`src/rtl/mem_port_arbiter.sv`:
```
// mem_port_arbiter: shares one single-port instruction/data memory between the IF fetch
// and the MEM-stage load/store. Each access runs over a ready-handshake bus with a timeout,
// returns data with a one-cycle grant pulse, and drives the pipeline hold signals.
// Ports:
//   i_clk, i_rst_n, i_clk_en         clock, async active-low reset, global enable
//   i_if_req/i_if_addr               fetch request; o_if_gnt/o_if_rdata response
//   i_mem_req/we/addr/wdata/be       load/store request; o_mem_gnt/o_mem_rdata response
//   o_bus_req/we/addr/wdata/be       registered bus command; i_bus_ready/i_bus_rdata reply
//   o_pc_wr_en_h, o_if_id_stall_h,
//   o_mem_stall_h                    combinational pipeline holds
//   o_timeout_err                    sticky bus timeout flag
module mem_port_arbiter #(
  parameter int unsigned ADDR_W   = 32,
  parameter int unsigned DATA_W   = 32,
  parameter int unsigned MAX_WAIT = 15
) (
  input  logic              i_clk,
  input  logic              i_rst_n,
  input  logic              i_clk_en,
  input  logic              i_if_req,
  input  logic [ADDR_W-1:0] i_if_addr,
  output logic              o_if_gnt,
  output logic [DATA_W-1:0] o_if_rdata,
  input  logic              i_mem_req,
  input  logic              i_mem_we,
  input  logic [ADDR_W-1:0] i_mem_addr,
  input  logic [DATA_W-1:0] i_mem_wdata,
  input  logic [3:0]        i_mem_be,
  output logic              o_mem_gnt,
  output logic [DATA_W-1:0] o_mem_rdata,
  output logic              o_bus_req,
  output logic              o_bus_we,
  output logic [ADDR_W-1:0] o_bus_addr,
  output logic [DATA_W-1:0] o_bus_wdata,
  output logic [3:0]        o_bus_be,
  input  logic              i_bus_ready,
  input  logic [DATA_W-1:0] i_bus_rdata,
  output logic              o_pc_wr_en_h,
  output logic              o_if_id_stall_h,
  output logic              o_mem_stall_h,
  output logic              o_timeout_err
);

  localparam int unsigned CNT_W = $clog2(MAX_WAIT + 1);
  localparam logic [CNT_W-1:0]  CNT_LAST = CNT_W'(MAX_WAIT - 1);
  localparam logic [DATA_W-1:0] NOP_INSN = DATA_W'(32'h0000_0013);

  typedef enum logic [2:0] {
    S_IDLE,
    S_BUS_IF,
    S_BUS_MEM,
    S_RESP_IF,
    S_RESP_MEM
  } state_t;

  state_t            state, state_nxt;
  logic [CNT_W-1:0]  cnt, cnt_nxt;
  logic              timeout_hit;

  logic              bus_req_nxt, bus_we_nxt, if_gnt_nxt, mem_gnt_nxt, timeout_err_nxt;
  logic [ADDR_W-1:0] bus_addr_nxt;
  logic [DATA_W-1:0] bus_wdata_nxt, if_rdata_nxt, mem_rdata_nxt;
  logic [3:0]        bus_be_nxt;
  logic              if_stall;

  // Last permitted wait cycle expired without a ready
  assign timeout_hit = (cnt == CNT_LAST) && !i_bus_ready;

  // State register plus all registered outputs; everything freezes while i_clk_en is low
  always_ff @(posedge i_clk or negedge i_rst_n) begin
    if (!i_rst_n) begin
      state         <= S_IDLE;
      cnt           <= '0;
      o_bus_req     <= 1'b0;
      o_bus_we      <= 1'b0;
      o_bus_addr    <= '0;
      o_bus_wdata   <= '0;
      o_bus_be      <= 4'b0000;
      o_if_gnt      <= 1'b0;
      o_mem_gnt     <= 1'b0;
      o_if_rdata    <= '0;
      o_mem_rdata   <= '0;
      o_timeout_err <= 1'b0;
    end else if (i_clk_en) begin
      state         <= state_nxt;
      cnt           <= cnt_nxt;
      o_bus_req     <= bus_req_nxt;
      o_bus_we      <= bus_we_nxt;
      o_bus_addr    <= bus_addr_nxt;
      o_bus_wdata   <= bus_wdata_nxt;
      o_bus_be      <= bus_be_nxt;
      o_if_gnt      <= if_gnt_nxt;
      o_mem_gnt     <= mem_gnt_nxt;
      o_if_rdata    <= if_rdata_nxt;
      o_mem_rdata   <= mem_rdata_nxt;
      o_timeout_err <= timeout_err_nxt;
    end
  end

  // Next state: MEM wins in IDLE; after a response the served side is masked
  always_comb begin
    state_nxt = state;
    case (state)
      S_IDLE: begin
        if (i_mem_req)     state_nxt = S_BUS_MEM;
        else if (i_if_req) state_nxt = S_BUS_IF;
      end
      S_BUS_IF: begin
        if (i_bus_ready || timeout_hit) state_nxt = S_RESP_IF;
      end
      S_BUS_MEM: begin
        if (i_bus_ready || timeout_hit) state_nxt = S_RESP_MEM;
      end
      S_RESP_IF: begin
        state_nxt = i_mem_req ? S_BUS_MEM : S_IDLE;
      end
      S_RESP_MEM: begin
        state_nxt = i_if_req ? S_BUS_IF : S_IDLE;
      end
      default: state_nxt = S_IDLE;
    endcase
  end

  // Next values of the registered outputs and wait counter
  always_comb begin
    cnt_nxt         = cnt;
    bus_req_nxt     = o_bus_req;
    bus_we_nxt      = o_bus_we;
    bus_addr_nxt    = o_bus_addr;
    bus_wdata_nxt   = o_bus_wdata;
    bus_be_nxt      = o_bus_be;
    if_gnt_nxt      = 1'b0;
    mem_gnt_nxt     = 1'b0;
    if_rdata_nxt    = o_if_rdata;
    mem_rdata_nxt   = o_mem_rdata;
    timeout_err_nxt = o_timeout_err;

    if (state == S_BUS_IF || state == S_BUS_MEM) begin
      if (i_bus_ready || timeout_hit) begin
        bus_req_nxt = 1'b0;
        if (timeout_hit) timeout_err_nxt = 1'b1;
        if (state == S_BUS_IF) begin
          if_gnt_nxt   = 1'b1;
          if_rdata_nxt = i_bus_ready ? i_bus_rdata : NOP_INSN;
        end else begin
          mem_gnt_nxt   = 1'b1;
          mem_rdata_nxt = i_bus_ready ? i_bus_rdata : '0;
        end
      end else begin
        cnt_nxt = CNT_W'(cnt + 1'b1);
      end
    end else if (state_nxt == S_BUS_MEM) begin
      // Launch a data access
      bus_req_nxt   = 1'b1;
      bus_we_nxt    = i_mem_we;
      bus_addr_nxt  = i_mem_addr;
      bus_wdata_nxt = i_mem_wdata;
      bus_be_nxt    = i_mem_be;
      cnt_nxt       = '0;
    end else if (state_nxt == S_BUS_IF) begin
      // Launch a full-word instruction read
      bus_req_nxt   = 1'b1;
      bus_we_nxt    = 1'b0;
      bus_addr_nxt  = i_if_addr;
      bus_wdata_nxt = '0;
      bus_be_nxt    = 4'b1111;
      cnt_nxt       = '0;
    end
  end

  // Pipeline holds: a requester is stalled until the cycle its grant is visible
  assign if_stall        = i_if_req & ~o_if_gnt;
  assign o_mem_stall_h   = i_mem_req & ~o_mem_gnt;
  assign o_if_id_stall_h = if_stall | o_mem_stall_h;
  assign o_pc_wr_en_h    = ~o_if_id_stall_h;

endmodule

```
`config.mk`:
```
export PLATFORM = ihp-sg13g2
export DESIGN_NAME = mem_port_arbiter
export DESIGN_NICKNAME = d
export VERILOG_FILES = /design/src/rtl/mem_port_arbiter.sv
export SDC_FILE = /design/constraint.sdc
export NUM_CORES = 1
export LEC_CHECK = 0
export ABC_CLOCK_PERIOD_IN_PS = 3300
export BUFFER_PORTS_ARGS = -buffer_cell sg13g2_buf_4
export CORE_MARGIN = 22
export CORE_UTILIZATION = 25
export CTS_CLUSTER_SIZE = 7
export DETAILED_ROUTE_END_ITERATION = 8
export PLACE_DENSITY = 0.45
export SYNTH_ARGS = -nofsm -noshare
export SYNTH_HDL_FRONTEND = slang
export SYNTH_SLANG_ARGS = --single-unit
export TNS_END_PERCENT = 50
```
`constraint.sdc`:
```
create_clock -name i_clk -period 3.3 [get_ports i_clk]
set_input_delay 0.165 -clock i_clk [delete_from_list [all_inputs] [get_ports i_clk]]
set_output_delay 0.165 -clock i_clk [all_outputs]
set_load 0.01 [all_outputs]
```
# Word level (Yosys, flattened, before mapping)
# Index checks and enable logic that the tools add are counted.
# totals
register_bits	144
mem_count	0
latchBits	0
wordCells	74
rom_bits	0
input_bits	139
ramBits	0
# classes
order_cmp	0
n_shift	0
n_mux	31
bitwise	8
addsub	1
n_reduce_logical	13
n_mul	0
n_div	0
eq_ne	9
# ops
cell	n
32-bit two-way mux	6
4-bit two-way mux	6
3-bit case mux with 5 select lines	1
1-bit two-way mux	13
3-bit two-way mux	4
4-bit AND reduction	3
3-bit by 2-bit == test with 1-bit output (second input constant)	3
3-bit AND reduction	3
3-bit by 1-bit == test with 1-bit output (second input constant)	2
1-bit inverter	5
4-bit by 1-bit adder with 4-bit output (second input constant)	1
4-bit == test (second input constant)	1
2-bit inequality test (second input constant)	2
3-bit == test (second input constant)	1
3-bit zero test	1
3-bit nonzero test	1
1-bit AND	2
1-bit logical OR	2
2-bit two-way mux	1
2-bit nonzero test	1
1-bit logical AND	1
1-bit zero test	1
1-bit OR	1

# Logic depth before layout (Yosys ltp)
# Gate-level depths: netlist of the first run.
# logic_depth
ltp_word	9
mapped_depth	9
depth_no_buf	5

# Least setup slack after synthesis of the first run
# Ideal clock, no wire load.
# synth_path
kind	register -> register
from	reg, netlist name o_mem_gnt
to	reg o_bus_addr[10]
arrival_ps	1017
stages_incl_launch_ff	9
path_buffers	3
slack_ps	2161
period_less_slack_ps	1139
cell_sequence	dfrbpq_1 -> buf_8 -> nor2b_2 -> and3_2 -> a21oi_2 -> buf_8 -> buf_16 -> mux2_1 -> mux2_1
# synth_rtl
item	line	rtl
to (signal assigned)	89	o_bus_addr <= bus_addr_nxt;
to (decl)	33	output logic [ADDR_W-1:0] o_bus_addr,

==> results.rst, run 1 <==
.. list-table::
   :header-rows: 1

   * - Metric
     - Value
   * - Synth cell types
     - 26
   * - Main synth FF type
     - dfrbpq_1
   * - Share of the synthesized area in the top cell type
     - between 60% and 70%
   * - Number of sinks on the clock net
     - 143
   * - Final routed wirelength across all metal layers
     - 32600 um
   * - HPWL after DPL
     - 26200 um
   * - Number of DRC markers after the initial detailed-route iteration
     - 135
   * - Rel. slew slack
     - a little over four fifths
   * - DR WL/cell
     - roughly 32 um
   * - Tap cell instance count
     - 0
   * - Number of standard cells in the final layout excluding fillers
     - 1026
   * - Clock tree from TritonCTS
     - done
   * - Dominant combinational cell family by area after synthesis
     - simple AND/OR/NAND/NOR gates
   * - Worst Setup End Kind
     - flop
   * - WP data arrival
     - around 2 ns
   * - # placed instances
     - ~900
   * - Share of cells above drive strength 1
     - between 30 and 40%
   * - IO buf count
     - around 280
   * - 1st-pass router iterations
     - 4
   * - Global Route Metal4 Usage
     - 0%
   * - Leading post-synthesis cells by instance count
     - dfrbpq_1 (143), o21ai_1 (112), nand2_1 (99), mux2_1 (68), inv_1 (44)
   * - Hold Fails Final Rpt
     - 0
   * - Reported max-cap violation count
     - 0
   * - Share of synthesized area spent on multiplexers
     - about a tenth
   * - Synthesized-area fraction occupied by and/or/nand/nor cells
     - between 10% and 20%
   * - Static leakage
     - 1.88 uW
   * - Aggregate global routing overflow
     - 0
   * - Fmax achieved
     - 0.581 GHz
   * - Run status
     - finished, violations left
   * - Core occupancy in the finished layout
     - 39.9%
   * - Net switching power
     - 1830 uW
   * - Average cell area after synthesis
     - between 15 and 20 um2
   * - Initial antenna violation count
     - 0
   * - Highest net fanout along the worst path
     - 7
   * - Worst slack after detailed placement
     - 1.53 ns
   * - Largest net degree at the start of global routing
     - 17
   * - Part of the total power dissipated in sequential elements
     - between 40% and 50%
   * - Share of the synthesized area in compound gates (AO/OA/AOI/OAI)
     - under 10%
   * - Cell area after technology mapping
     - approximately 12000 um2
   * - First-pass GRT wire length
     - roughly 48000 um
   * - Vias in the first global route
     - 6368
   * - Routability congestion estimate
     - slightly above 0.6
   * - Maximum clock insertion buffer count
     - 3
   * - Horiz. Die Dim
     - 260 um
   * - Internal power
     - 5930 uW
   * - Metal3 Use GR
     - 12.3%
   * - Cells taking the most area after synthesis
     - dfrbpq_1 (60%), mux2_1 (11%), o21ai_1 (8.7%)
   * - Die footprint
     - 67500 um2
   * - Clock latency on the worst-skew pair
     - 0.37 ns
   * - Data required time of the critical path
     - roughly 3.6 ns
   * - I/O Pins
     - 279
   * - Critical Path Start Type
     - flop
   * - Antenna violation net count after detailed routing
     - 0
   * - Share of synthesized area occupied by flip-flops and latches
     - 60.2%
   * - Cell taking the most area after synthesis
     - dfrbpq_1
   * - Proportion of power drawn by combinational gates
     - between 20% and 30%
   * - Transition time of the tightest slew-check pin
     - 0.389 ns
   * - Die height
     - between 200 and 300 um
   * - Cell with the most instances after synthesis
     - dfrbpq_1
   * - Placement Rows
     - between 50 and 60
   * - Minimum hold slack
     - between 0.01 and 0.015 ns
   * - Starting density of the core
     - 25.5%
   * - Clock-pin slew reported for the worst setup and hold paths after clock tree synthesis
     - 0.03 ns
   * - Worst min-delay path class
     - in -> reg
   * - Number of nets in the synthesized netlist
     - around 720
   * - Number of buffers inserted to repair setup after CTS
     - 0
   * - Synthesis-to-finish area growth
     - 56.4%
   * - Fraction of power spent switching nets
     - about a quarter
   * - VDD IR-drop max
     - 5.99 mV
   * - Clock Root Buffer
     - buf_8
   * - Fin worst setup slack
     - about 1.6 ns
   * - Number of fill cells in the layout
     - 2781
   * - CTS H-tree depth
     - 5
   * - Number of synthesized register bits
     - roughly 140
   * - Critical path type
     - reg -> reg
   * - Count of endpoints failing setup in the final report
     - 0
   * - Vias after detailed routing
     - 5494
   * - Max-slew violation total from the final report
     - 0
   * - Period Utilization, post-route
     - a little over half
   * - Residual DRC
     - 0
   * - Xor and xnor area share after synthesis
     - 0%
   * - Failing checks
     - max-fanout violations
   * - Setup Total Neg Slack
     - 0 ns
   * - GR Layer Usage Metal2
     - 13.3%
   * - Clock Power Share
     - between 20% and 30%
   * - Area inside the core boundary
     - about 46000 um2
   * - Diode insertion count for antenna repair
     - 0
   * - Number of warnings reported in the yosys synthesis log
     - 1
   * - Post-route minimum period
     - between 1.5 and 2 ns
   * - Number of instances in the synthesized netlist
     - around 600
   * - GRT Resource Usage Total
     - 6.39%
   * - Most Crowded Layer GR
     - Metal2
   * - Final Skew
     - between 0.005 and 0.006 ns
   * - Total power per unit cell area
     - ~430 nW/um2
   * - Vias/cell
     - between 5 and 6
   * - Max-fanout violation count
     - 1
   * - Unrepaired setup endpoints after global routing
     - false
   * - Final-stage net count
     - 1152
   * - Num CTS Buffers
     - 49
layout make-up:
type / instances / area (um2) / area share [%]
clock inverter: 15 / 81.6 / 0.449
inverter: 44 / 240 / 1.32
sequential: 143 / 7010 / 38.5
clock buffer: 49 / 1500 / 8.26
multi-input combinational: 353 / 3680 / 20.2
timing repair buffer: 422 / 5690 / 31.3
layout by cell type, fill, tap and decap left out, types with 2 or more instances in the layout:
cell type / instances
nor2b_1: 7
nor4_1: 2
dlygate4sd3_1: 67
nand2_1: 99
dfrbpq_1: 143
buf_8: 33
o21ai_1: 112
nand3_1: 36
a21oi_2: 2
a21o_1: 3
nand2b_1: 4
nor2_1: 7
buf_4: 278
a21oi_1: 2
mux2_1: 68
inv_1: 59
buf_16: 16
nand3b_1: 2
nor3_1: 3
buf_1: 76
cells by family after synthesis:
kind of cell / Yosys count
compound gates: 120
buf+inv: 88
flops: 143
mux: 68
simple gates: 165
through the flow:
stage	power (uW)	instance area, um2
2_1_floorplan	4620	11600
3_3_place_gp	5690	15500
3_5_place_dp	5680	15500
4_1_cts	7860	18200
5_1_grt	8150	18200
6_report	7760	18200
repair_timing:
item / CTS / global route
hold endpoints to repair: 97 / 1
hold buffers: 66 / 1
resized for setup: 0 / 0
power groups by stage:
stage | sequential, uW | clock [uW] | combinational (uW)
after floorplan | 3610 | 0 | 1010
after global placement | 3560 | 0 | 2130
after detailed placement | 3560 | 0 | 2130
after CTS | 3550 | 2130 | 2180
after global routing | 3600 | 2220 | 2330
final | 3540 | 2090 | 2130
state kept, by name (all words and copies together) (netlist names), 2 cells and up:
signal	flops
o_bus_addr	32
o_bus_wdata	32
o_if_rdata	32
o_mem_rdata	32
cnt	4
o_bus_be	4
state	2
metal layers:
layer   wire length, um  vias to the layer above
Metal5                0                        -
Metal4               63                        0
Metal3            17600                       19
Metal2            15000                     2546
Metal1                -                     2929
critical path: stages (launching register included):
cell	delay (ns)
dfrbpq_1	0.24
nor2b_2	0.13
nand3_1	0.11
a21oi_1	0.19
buf_1	0.20
buf_1	0.17
buf_1	0.19
buf_1	0.19
mux2_1	0.19
final timing paths:
path                                    to  slack [ns]  cells past startpoint       startpoint
setup / recovery            o_bus_addr[30]        1.58                      8        o_mem_gnt
max in group asynchronous   o_bus_wdata[4]        2.07                      5          i_rst_n
hold / removal              o_if_rdata[22]        0.01                      3  i_bus_rdata[22]
setup reg to reg            o_bus_addr[30]        1.58                      8        o_mem_gnt
hold reg to reg              o_if_rdata[1]        0.28                      2    o_if_rdata[1]
min in group asynchronous  o_bus_wdata[23]        0.39                      2          i_rst_n
Power figures use the tool's default switching activity.
==> run 2: changes to the inputs <==
--- a/config.mk
+++ b/config.mk
@@ -5,13 +5,13 @@
 export SDC_FILE = /design/constraint.sdc
 export NUM_CORES = 1
 export LEC_CHECK = 0
-export ABC_CLOCK_PERIOD_IN_PS = 3300
+export ABC_CLOCK_PERIOD_IN_PS = 1430
 export BUFFER_PORTS_ARGS = -buffer_cell sg13g2_buf_4
 export CORE_MARGIN = 22
 export CORE_UTILIZATION = 25
 export CTS_CLUSTER_SIZE = 7
 export DETAILED_ROUTE_END_ITERATION = 8
-export PLACE_DENSITY = 0.45
+export PLACE_DENSITY = 0.47
 export SYNTH_ARGS = -nofsm -noshare
 export SYNTH_HDL_FRONTEND = slang
 export SYNTH_SLANG_ARGS = --single-unit
==> constraint.sdc (replaced) <==
create_clock -name i_clk -period 1.43 [get_ports i_clk]
set_input_delay 0.0715 -clock i_clk [delete_from_list [all_inputs] [get_ports i_clk]]
set_output_delay 0.0715 -clock i_clk [all_outputs]
set_load 0.01 [all_outputs]
==> results.rst, run 2 (synthesis gave the netlist of run 1 again) <==
.. list-table::
   :header-rows: 1

   * - Metric
     - Value
   * - Post-cts sizing count
     - 0 (unchanged)
   * - Cell area after placement
     - 15800 um2 (was 15500 um2)
   * - Synthesis-to-finish area growth
     - 68.9% (was 56.4%)
   * - Minimum hold slack
     - 0.0359 ns (was 0.0120 ns)
   * - Max-slew violation total from the final report
     - 0 (unchanged)
   * - Fin area
     - 19700 um2 (was 18200 um2)
   * - Num CTS Buffers
     - 49 (unchanged)
   * - Total power per unit cell area
     - 931 nW/um2 (was 427 nW/um2)
   * - Aggregate global routing overflow
     - 0 (unchanged)
   * - Residual DRC
     - 0 (unchanged)
   * - Max-fanout violation count
     - 1 (unchanged)
   * - Failing checks
     - max-fanout violations (unchanged)
   * - Worst min-delay path class
     - in -> reg (unchanged)
   * - Die footprint
     - 67500 um2 (unchanged)
   * - Initial antenna violation count
     - 0 (unchanged)
   * - HPWL after DPL
     - 26300 um (was 26200 um)
   * - Largest net degree at the start of global routing
     - 17 (unchanged)
   * - Antenna violation net count after detailed routing
     - 0 (unchanged)
   * - VDD IR-drop max
     - 14.1 mV (was 5.99 mV)
   * - Worst Setup End Kind
     - flop (unchanged)
   * - Clock tree from TritonCTS
     - done (unchanged)
   * - Data required time of the critical path
     - 1.68 ns (was 3.55 ns)
   * - Fmax achieved
     - 0.786 GHz (was 0.581 GHz)
   * - Routability congestion estimate
     - 0.607 (was 0.606)
   * - Vias in the first global route
     - 6606 (was 6368)
   * - Critical Path Start Type
     - flop (unchanged)
   * - Horiz. Die Dim
     - 260 um (unchanged)
   * - Number of DRC markers after the initial detailed-route iteration
     - 202 (was 135)
   * - GRT Resource Usage Total
     - 6.70% (was 6.39%)
   * - CTS H-tree depth
     - 5 (unchanged)
   * - Commonest cells after routing, fill and taps aside
     - buf_4 (286), dfrbpq_1 (143), dlygate4sd3_1 (138), o21ai_1 (112), nand2_1 (99) (was buf_4 (278), dfrbpq_1 (143), o21ai_1 (112), nand2_1 (99), buf_1 (76))
   * - Cell-by-cell trace of the critical path
     - nor2b_2 > buf_1 > o21ai_1 > a221oi_1 > nor4_1 > mux2_1 (was nor2b_2 > nand3_1 > a21oi_1 > buf_1 > buf_1 > buf_1 > buf_1 > mux2_1)
   * - Hold Fails Final Rpt
     - 0 (unchanged)
   * - Rel. slew slack
     - 88.8% (was 84.5%)
   * - 1st-pass router iterations
     - 4 (unchanged)
   * - Placement Rows
     - 56 (unchanged)
   * - Part of the total power dissipated in sequential elements
     - 44.6% (was 45.6%)
   * - Clock latency on the worst-skew pair
     - 0.37 ns (about the same)
   * - Clock Power Share
     - 26.4% (was 27.0%)
   * - Final Skew
     - 0.00575 ns (was 0.00579 ns)
   * - Internal power
     - 14000 uW (was 5930 uW)
   * - Fin worst setup slack
     - 0.157 ns (was 1.58 ns)
   * - Highest net fanout along the worst path
     - 7 (unchanged)
   * - Net switching power
     - 4300 uW (was 1830 uW)
   * - Diode insertion count for antenna repair
     - 0 (unchanged)
   * - WP data arrival
     - 1.52 ns (was 1.97 ns)
   * - Static leakage
     - 1.82 uW (was 1.88 uW)
   * - Count of endpoints failing setup in the final report
     - 0 (unchanged)
   * - Clock Root Buffer
     - buf_8 (unchanged)
   * - DR WL/cell
     - 30.7 um (was 31.8 um)
   * - Vias after detailed routing
     - 5861 (was 5494)
   * - Final routed wirelength across all metal layers
     - 34200 um (was 32600 um)
   * - I/O Pins
     - 279 (unchanged)
   * - Reported max-cap violation count
     - 0 (unchanged)
   * - Tap cell instance count
     - 0 (unchanged)
   * - Post-route minimum period
     - 1.27 ns (was 1.72 ns)
   * - Maximum clock insertion buffer count
     - 3 (unchanged)
   * - Share of cells above drive strength 1
     - 32.3% (was 32.6%)
   * - Transition time of the tightest slew-check pin
     - 0.282 ns (was 0.389 ns)
   * - Delay of the slowest critical-path stage
     - 0.26 ns (was 0.24 ns)
   * - Final-stage net count
     - 1241 (was 1152)
   * - Worst-path cell with the longest stage delay
     - dfrbpq_1 (unchanged)
   * - Starting density of the core
     - 25.5% (unchanged)
   * - IO buf count
     - 278 (unchanged)
   * - First-pass GRT wire length
     - 50600 um (was 48200 um)
   * - Vias/cell
     - 5.26 (was 5.35)
   * - Clock-pin slew reported for the worst setup and hold paths after clock tree synthesis
     - 0.03 ns (about the same)
   * - Area inside the core boundary
     - 45600 um2 (unchanged)
   * - Proportion of power drawn by combinational gates
     - 29.0% (was 27.5%)
   * - Unrepaired setup endpoints after global routing
     - false (unchanged)
   * - Setup Total Neg Slack
     - 0 ns (unchanged)
   * - Worst slack after detailed placement
     - 0.141 ns (was 1.53 ns)
   * - Fraction of power spent switching nets
     - 23.5% (was 23.6%)
   * - Run status
     - finished, violations left (unchanged)
   * - Die height
     - 260 um (unchanged)
   * - Pwr Total
     - 18300 uW (was 7760 uW)
   * - Number of sinks on the clock net
     - 143 (unchanged)
   * - Period Utilization, post-route
     - 89.0% (was 52.2%)
   * - Critical path type
     - reg -> reg (unchanged)
   * - Most common cell after layout, fill and taps aside
     - buf_4 (unchanged)
-- run 2: cell count changes in the layout (fill, tap and decap cells not counted), sizes merged --
cell         before  now
buf             404  422
dlygate4sd3      67  138
-- run 2: worst max-delay path, delay by kind of cell (launching register included) --
family | cells | cell delay (ns)
and+or+nand+nor | 2 | 0.30
muxes | 1 | 0.20
buffers and inverters | 1 | 0.09
DFF | 1 | 0.26
AOI/OAI and AO/OA | 2 | 0.31
-- run 2: per-stage QoR --
stage	instances	util (%)
after floorplan	584	-
after global placement	911	34.6
after detailed placement	911	34.6
after CTS	1113	43.0
after global routing	1115	43.1
final	1115	43.1
-- run 2: path summary, 6_finish.rpt --
check                           slack [ns]      startpoint  cells after the start              end
max in group asynchronous             0.57         i_rst_n                      4   o_bus_addr[22]
worst min-delay path                  0.04        i_clk_en                      4    o_timeout_err
worst min register to register        0.28  o_if_rdata[18]                      2   o_if_rdata[18]
worst max-delay path                  0.16       o_mem_gnt                      6           cnt[3]
worst max register to register        0.16       o_mem_gnt                      6           cnt[3]
min in group asynchronous             0.30         i_rst_n                      2  o_mem_rdata[16]
-- run 2: what timing repair did --
| item | 4_1_cts | 5_1_grt |
|---|---|---|
| hold endpoints to repair | 135 | 0 |
| setup endpoints to repair | 0 | 1 |
| hold buffers | 138 | 0 |
| setup buffers | 0 | 2 |
-- run 2: power by group through the flow --
stage | sequential (uW) | clock [uW] | combinational, uW
after floorplan | 8340 | 0 | 2340
after global placement | 8190 | 0 | 5140
after detailed placement | 8190 | 0 | 5160
after CTS | 8180 | 4910 | 5380
after global routing | 8290 | 5110 | 5770
final | 8160 | 4830 | 5300
-- run 2: layout make-up --
class	count	area [um2]
inverters	44	240
clock inverters	15	81.6
repair buffers	511	7140
clock buffers	49	1500
multi-input cells	353	3680
fillers	2696	26000
flip-flops and latches	143	7010
-- run 2: layer usage --
layer   GRT usage [%]  routed length [um]  share of wire, %  vias to the layer above
Metal5              0                   0                 0                        -
Metal4              0                 120              0.35                        0
Metal3           11.9               16700                49                       17
Metal2           15.3               17300                51                     2724
Metal1              -                   -                 -                     3120
==> run 3: changes to the inputs <==
--- a/config.mk
+++ b/config.mk
@@ -5,13 +5,14 @@
 export SDC_FILE = /design/constraint.sdc
 export NUM_CORES = 1
 export LEC_CHECK = 0
+export ABC_AREA = 1
 export ABC_CLOCK_PERIOD_IN_PS = 1430
 export BUFFER_PORTS_ARGS = -buffer_cell sg13g2_buf_4
 export CORE_MARGIN = 22
 export CORE_UTILIZATION = 25
 export CTS_CLUSTER_SIZE = 7
 export DETAILED_ROUTE_END_ITERATION = 8
-export PLACE_DENSITY = 0.47
+export PLACE_DENSITY = 0.46
 export SYNTH_ARGS = -nofsm -noshare
 export SYNTH_HDL_FRONTEND = slang
 export SYNTH_SLANG_ARGS = --single-unit
==> results.rst, run 3 <==
.. list-table::
   :header-rows: 1

   * - Metric
     - Value
   * - Initial antenna violation count
     - 0 (unchanged)
   * - Max-fanout violation count
     - 1 (unchanged)
   * - Starting density of the core
     - 25.4% (was 25.5%)
   * - Start point of the worst hold path
     - i_if_addr[21] (was i_clk_en)
   * - Share of the synthesized area in the top cell type
     - 54.5% (was 60.2%)
   * - Data required time of the critical path
     - 1.68 ns (about the same)
   * - Share of synthesized area occupied by flip-flops and latches
     - 54.5% (was 60.2%)
   * - Critical path type
     - reg -> reg (unchanged)
   * - Leading post-synthesis cells by instance count
     - nand2_2 (144), dfrbpq_1 (143), inv_1 (107), nand3_1 (77), o21ai_1 (76) (was dfrbpq_1 (143), o21ai_1 (112), nand2_1 (99), mux2_1 (68), inv_1 (44))
   * - Clock latency on the worst-skew pair
     - 0.37 ns (about the same)
   * - Vias after detailed routing
     - 6815 (was 5861)
   * - Routability congestion estimate
     - 0.614 (was 0.607)
   * - GRT Resource Usage Total
     - 7.01% (was 6.70%)
   * - Average cell area after synthesis
     - 16.7 um2 (was 19.9 um2)
   * - Rel. slew slack
     - 89.9% (was 88.8%)
   * - Worst reg2reg startpoint
     - state[0] (was o_mem_gnt)
   * - Cell-by-cell trace of the critical path
     - inv_2 > nand2_2 > nand3_1 > inv_1 > a21oi_2 > nand3_1 > nand2_2 > buf_2 > buf_2 > nand3_1 > nand2_2 (was nor2b_2 > buf_1 > o21ai_1 > a221oi_1 > nor4_1 > mux2_1)
   * - Final-stage net count
     - 1433 (was 1241)
   * - # placed instances
     - 1115 (was 911)
   * - Cell area after placement
     - 17300 um2 (was 15800 um2)
   * - Synthesis-to-finish area growth
     - 63.3% (was 68.9%)
   * - Antenna violation net count after detailed routing
     - 0 (unchanged)
   * - Final routed wirelength across all metal layers
     - 38500 um (was 34200 um)
   * - Total power per unit cell area
     - 951 nW/um2 (was 931 nW/um2)
   * - Vias in the first global route
     - 7845 (was 6606)
   * - I/O Pins
     - 279 (unchanged)
   * - Horiz. Die Dim
     - 271 um (was 260 um)
   * - Cell taking the most area after synthesis
     - dfrbpq_1 (unchanged)
   * - Num CTS Buffers
     - 49 (unchanged)
   * - Number of warnings reported in the yosys synthesis log
     - 1 (unchanged)
   * - Area inside the core boundary
     - 50500 um2 (was 45600 um2)
   * - CP delay by family, top
     - simple AND/OR/NAND/NOR gates (was compound AO/OA/AOI/OAI gates)
   * - Synth cell types
     - 22 (was 26)
   * - Fmax achieved
     - 0.754 GHz (was 0.786 GHz)
   * - Number of DRC markers after the initial detailed-route iteration
     - 251 (was 202)
   * - Period Utilization, post-route
     - 92.7% (was 89.0%)
   * - Max-slew violation total from the final report
     - 0 (unchanged)
   * - Cell with the most instances after synthesis
     - nand2_2 (was dfrbpq_1)
   * - 1st-pass router iterations
     - 4 (unchanged)
   * - Failing checks
     - max-fanout violations (unchanged)
   * - Worst-path cell with the longest stage delay
     - dfrbpq_1 (unchanged)
   * - Worst min-delay path class
     - in -> reg (unchanged)
   * - Worst Setup End Kind
     - flop (unchanged)
   * - Maximum clock insertion buffer count
     - 3 (unchanged)
   * - VDD IR-drop max
     - 40.8 mV (was 14.1 mV)
   * - Count of endpoints failing setup in the final report
     - 0 (unchanged)
   * - Fin area
     - 21000 um2 (was 19700 um2)
   * - Number of standard cells in the final layout excluding fillers
     - 1307 (was 1115)
   * - Transition time of the tightest slew-check pin
     - 0.254 ns (was 0.282 ns)
   * - Die footprint
     - 73300 um2 (was 67500 um2)
   * - Clock-pin slew reported for the worst setup and hold paths after clock tree synthesis
     - 0.03 ns (about the same)
   * - Start point of the critical path
     - state[0] (was o_mem_gnt)
   * - DR WL/cell
     - 29.5 um (was 30.7 um)
   * - Diode insertion count for antenna repair
     - 0 (unchanged)
   * - Clock Root Buffer
     - buf_8 (unchanged)
   * - Main synth FF type
     - dfrbpq_1 (unchanged)
   * - WP data arrival
     - 1.57 ns (was 1.52 ns)
   * - Run status
     - finished, violations left (unchanged)
   * - Number of fill cells in the layout
     - 3079 (was 2696)
   * - Commonest cells after routing, fill and taps aside
     - buf_4 (285), nand2_2 (144), dfrbpq_1 (142), inv_1 (122), dlygate4sd3_1 (117) (was buf_4 (286), dfrbpq_1 (143), dlygate4sd3_1 (138), o21ai_1 (112), nand2_1 (99))
   * - Number of nets in the synthesized netlist
     - 909 (was 723)
   * - Cell area after technology mapping
     - 12900 um2 (was 11600 um2)
   * - Number of buffer and inverter stages on the critical path
     - 4 (was 1)
   * - Reported max-cap violation count
     - 0 (unchanged)
   * - Unrepaired setup endpoints after global routing
     - true (was false)
   * - Highest net fanout along the worst path
     - 8 (was 7)
   * - Number of instances in the synthesized netlist
     - 770 (was 584)
   * - Critical Path Start Type
     - flop (unchanged)
   * - Area of the multi-input gates
     - 4410 um2 (was 3680 um2)
   * - Static leakage
     - 2.05 uW (was 1.82 uW)
   * - Number of synthesized register bits
     - 143 (unchanged)
   * - Cells taking the most area after synthesis
     - dfrbpq_1 (55%), nand2_2 (12%), nand3_1 (5.4%) (was dfrbpq_1 (60%), mux2_1 (11%), o21ai_1 (8.7%))
   * - Minimum hold slack
     - 0.0125 ns (was 0.0359 ns)
   * - Aggregate global routing overflow
     - 0 (unchanged)
   * - Largest net degree at the start of global routing
     - 17 (unchanged)
   * - Share of cells above drive strength 1
     - 41.3% (was 32.3%)
   * - IO buf count
     - 278 (unchanged)
   * - First-pass GRT wire length
     - 57600 um (was 50600 um)
   * - Delay of the slowest critical-path stage
     - 0.19 ns (was 0.26 ns)
   * - Residual DRC
     - 0 (unchanged)
   * - Hold Fails Final Rpt
     - 0 (unchanged)
   * - Number of sinks on the clock net
     - 143 (unchanged)
   * - CTS H-tree depth
     - 5 (unchanged)
   * - Die height
     - 271 um (was 260 um)
   * - Clock tree from TritonCTS
     - done (unchanged)
   * - Placement Rows
     - 59 (was 56)
   * - Most common cell after layout, fill and taps aside
     - buf_4 (unchanged)
   * - HPWL after DPL
     - 30400 um (was 26300 um)
   * - FF+latch area
     - 7010 um2 (about the same)
   * - Vias/cell
     - 5.21 (was 5.26)
   * - Post-route minimum period
     - 1.33 ns (was 1.27 ns)
   * - Tap cell instance count
     - 0 (unchanged)
   * - Final Skew
     - 0.00763 ns (was 0.00575 ns)
## run 3: changes by cell type in the layout (fill, tap and decap cells not counted), sizes merged, moves of 3 or more
cell,previous run,this run
nor2b,8,0
dlygate4sd3,138,117
o21ai,112,76
a21oi,4,62
inv,59,128
nand4,0,33
nand3,36,77
a21o,3,0
nand2,99,188
buf,422,462
mux2,68,0
## run 3: cell families (layout without fill, tap and decap cells)
logic type | after synthesis | after routing | share of synthesized area [%]
buffers and inverters | 170 | 707 | 11.2
AOI/OAI and AO/OA | 140 | 140 | 9.99
xor gates and xnor gates | 3 | 3 | 0.339
DFF | 143 | 143 | 54.5
and+or+nand+nor | 314 | 314 | 24.0
## run 3: area by class of cell
| type | instances | share of cell area (%) |
|---|---|---|
| inverter | 113 | 3.00 |
| clock inverter | 15 | 0.389 |
| clock buffer | 49 | 7.16 |
| sequential | 143 | 33.4 |
| multi-input combinational | 457 | 21.0 |
| timing repair buffer | 530 | 35.0 |
## run 3: path summary, 6_finish.rpt
| kind | endpoint | cells after the start | slack (ns) |
|---|---|---|---|
| worst max register to register | o_bus_addr[2] | 11 | 0.10 |
| worst max-delay path | o_bus_addr[2] | 11 | 0.10 |
| worst min-delay path | o_bus_addr[21] | 5 | 0.01 |
| min in group asynchronous | o_bus_addr[7] | 2 | 0.10 |
| worst min register to register | o_bus_wdata[0] | 2 | 0.29 |
| max in group asynchronous | o_if_rdata[17] | 3 | 0.96 |
## run 3: timing repair
action | CTS | global route
setup buffers | 0 | 11
hold buffers | 116 | 1
hold endpoints to repair | 126 | 1
setup endpoints to repair | 0 | 57
resized for setup | 0 | 18
## run 3: through the flow
stage	worst slack, ns	setup TNS (ns)	power (uW)	util [%]
after floorplan	0.184	0	11400	-
final	0.104	0	20000	41.6
after CTS	0.0153	0	20100	41.2
after global routing	-0.0134	-0.0621	21100	41.6
after global placement	0.0615	0	14900	34.3
after detailed placement	0.0464	0	14900	34.3
## run 3: tightest hold or removal path, cell delays in order
cell and delay [ns]:
buf_4 0.06, inv_1 0.03, o21ai_1 0.07, nand3_1 0.07, nand2_2 0.05
## run 3: power breakdown
| part | switching [uW] | internal [uW] | total (uW) |
|---|---|---|---|
| combinational | 2960 | 3420 | 6380 |
| sequential | 766 | 7920 | 8680 |
| clock | 1550 | 3350 | 4890 |
## run 3: per-layer routing
layer / part of all wire (%) / wire length, um / GRT usage [%]
Metal3: 54 / 20800 / 13.6
Metal2: 46 / 17600 / 14.4
Metal5: 0 / 0 / 0
Metal4: 0.39 / 150 / 0.0296
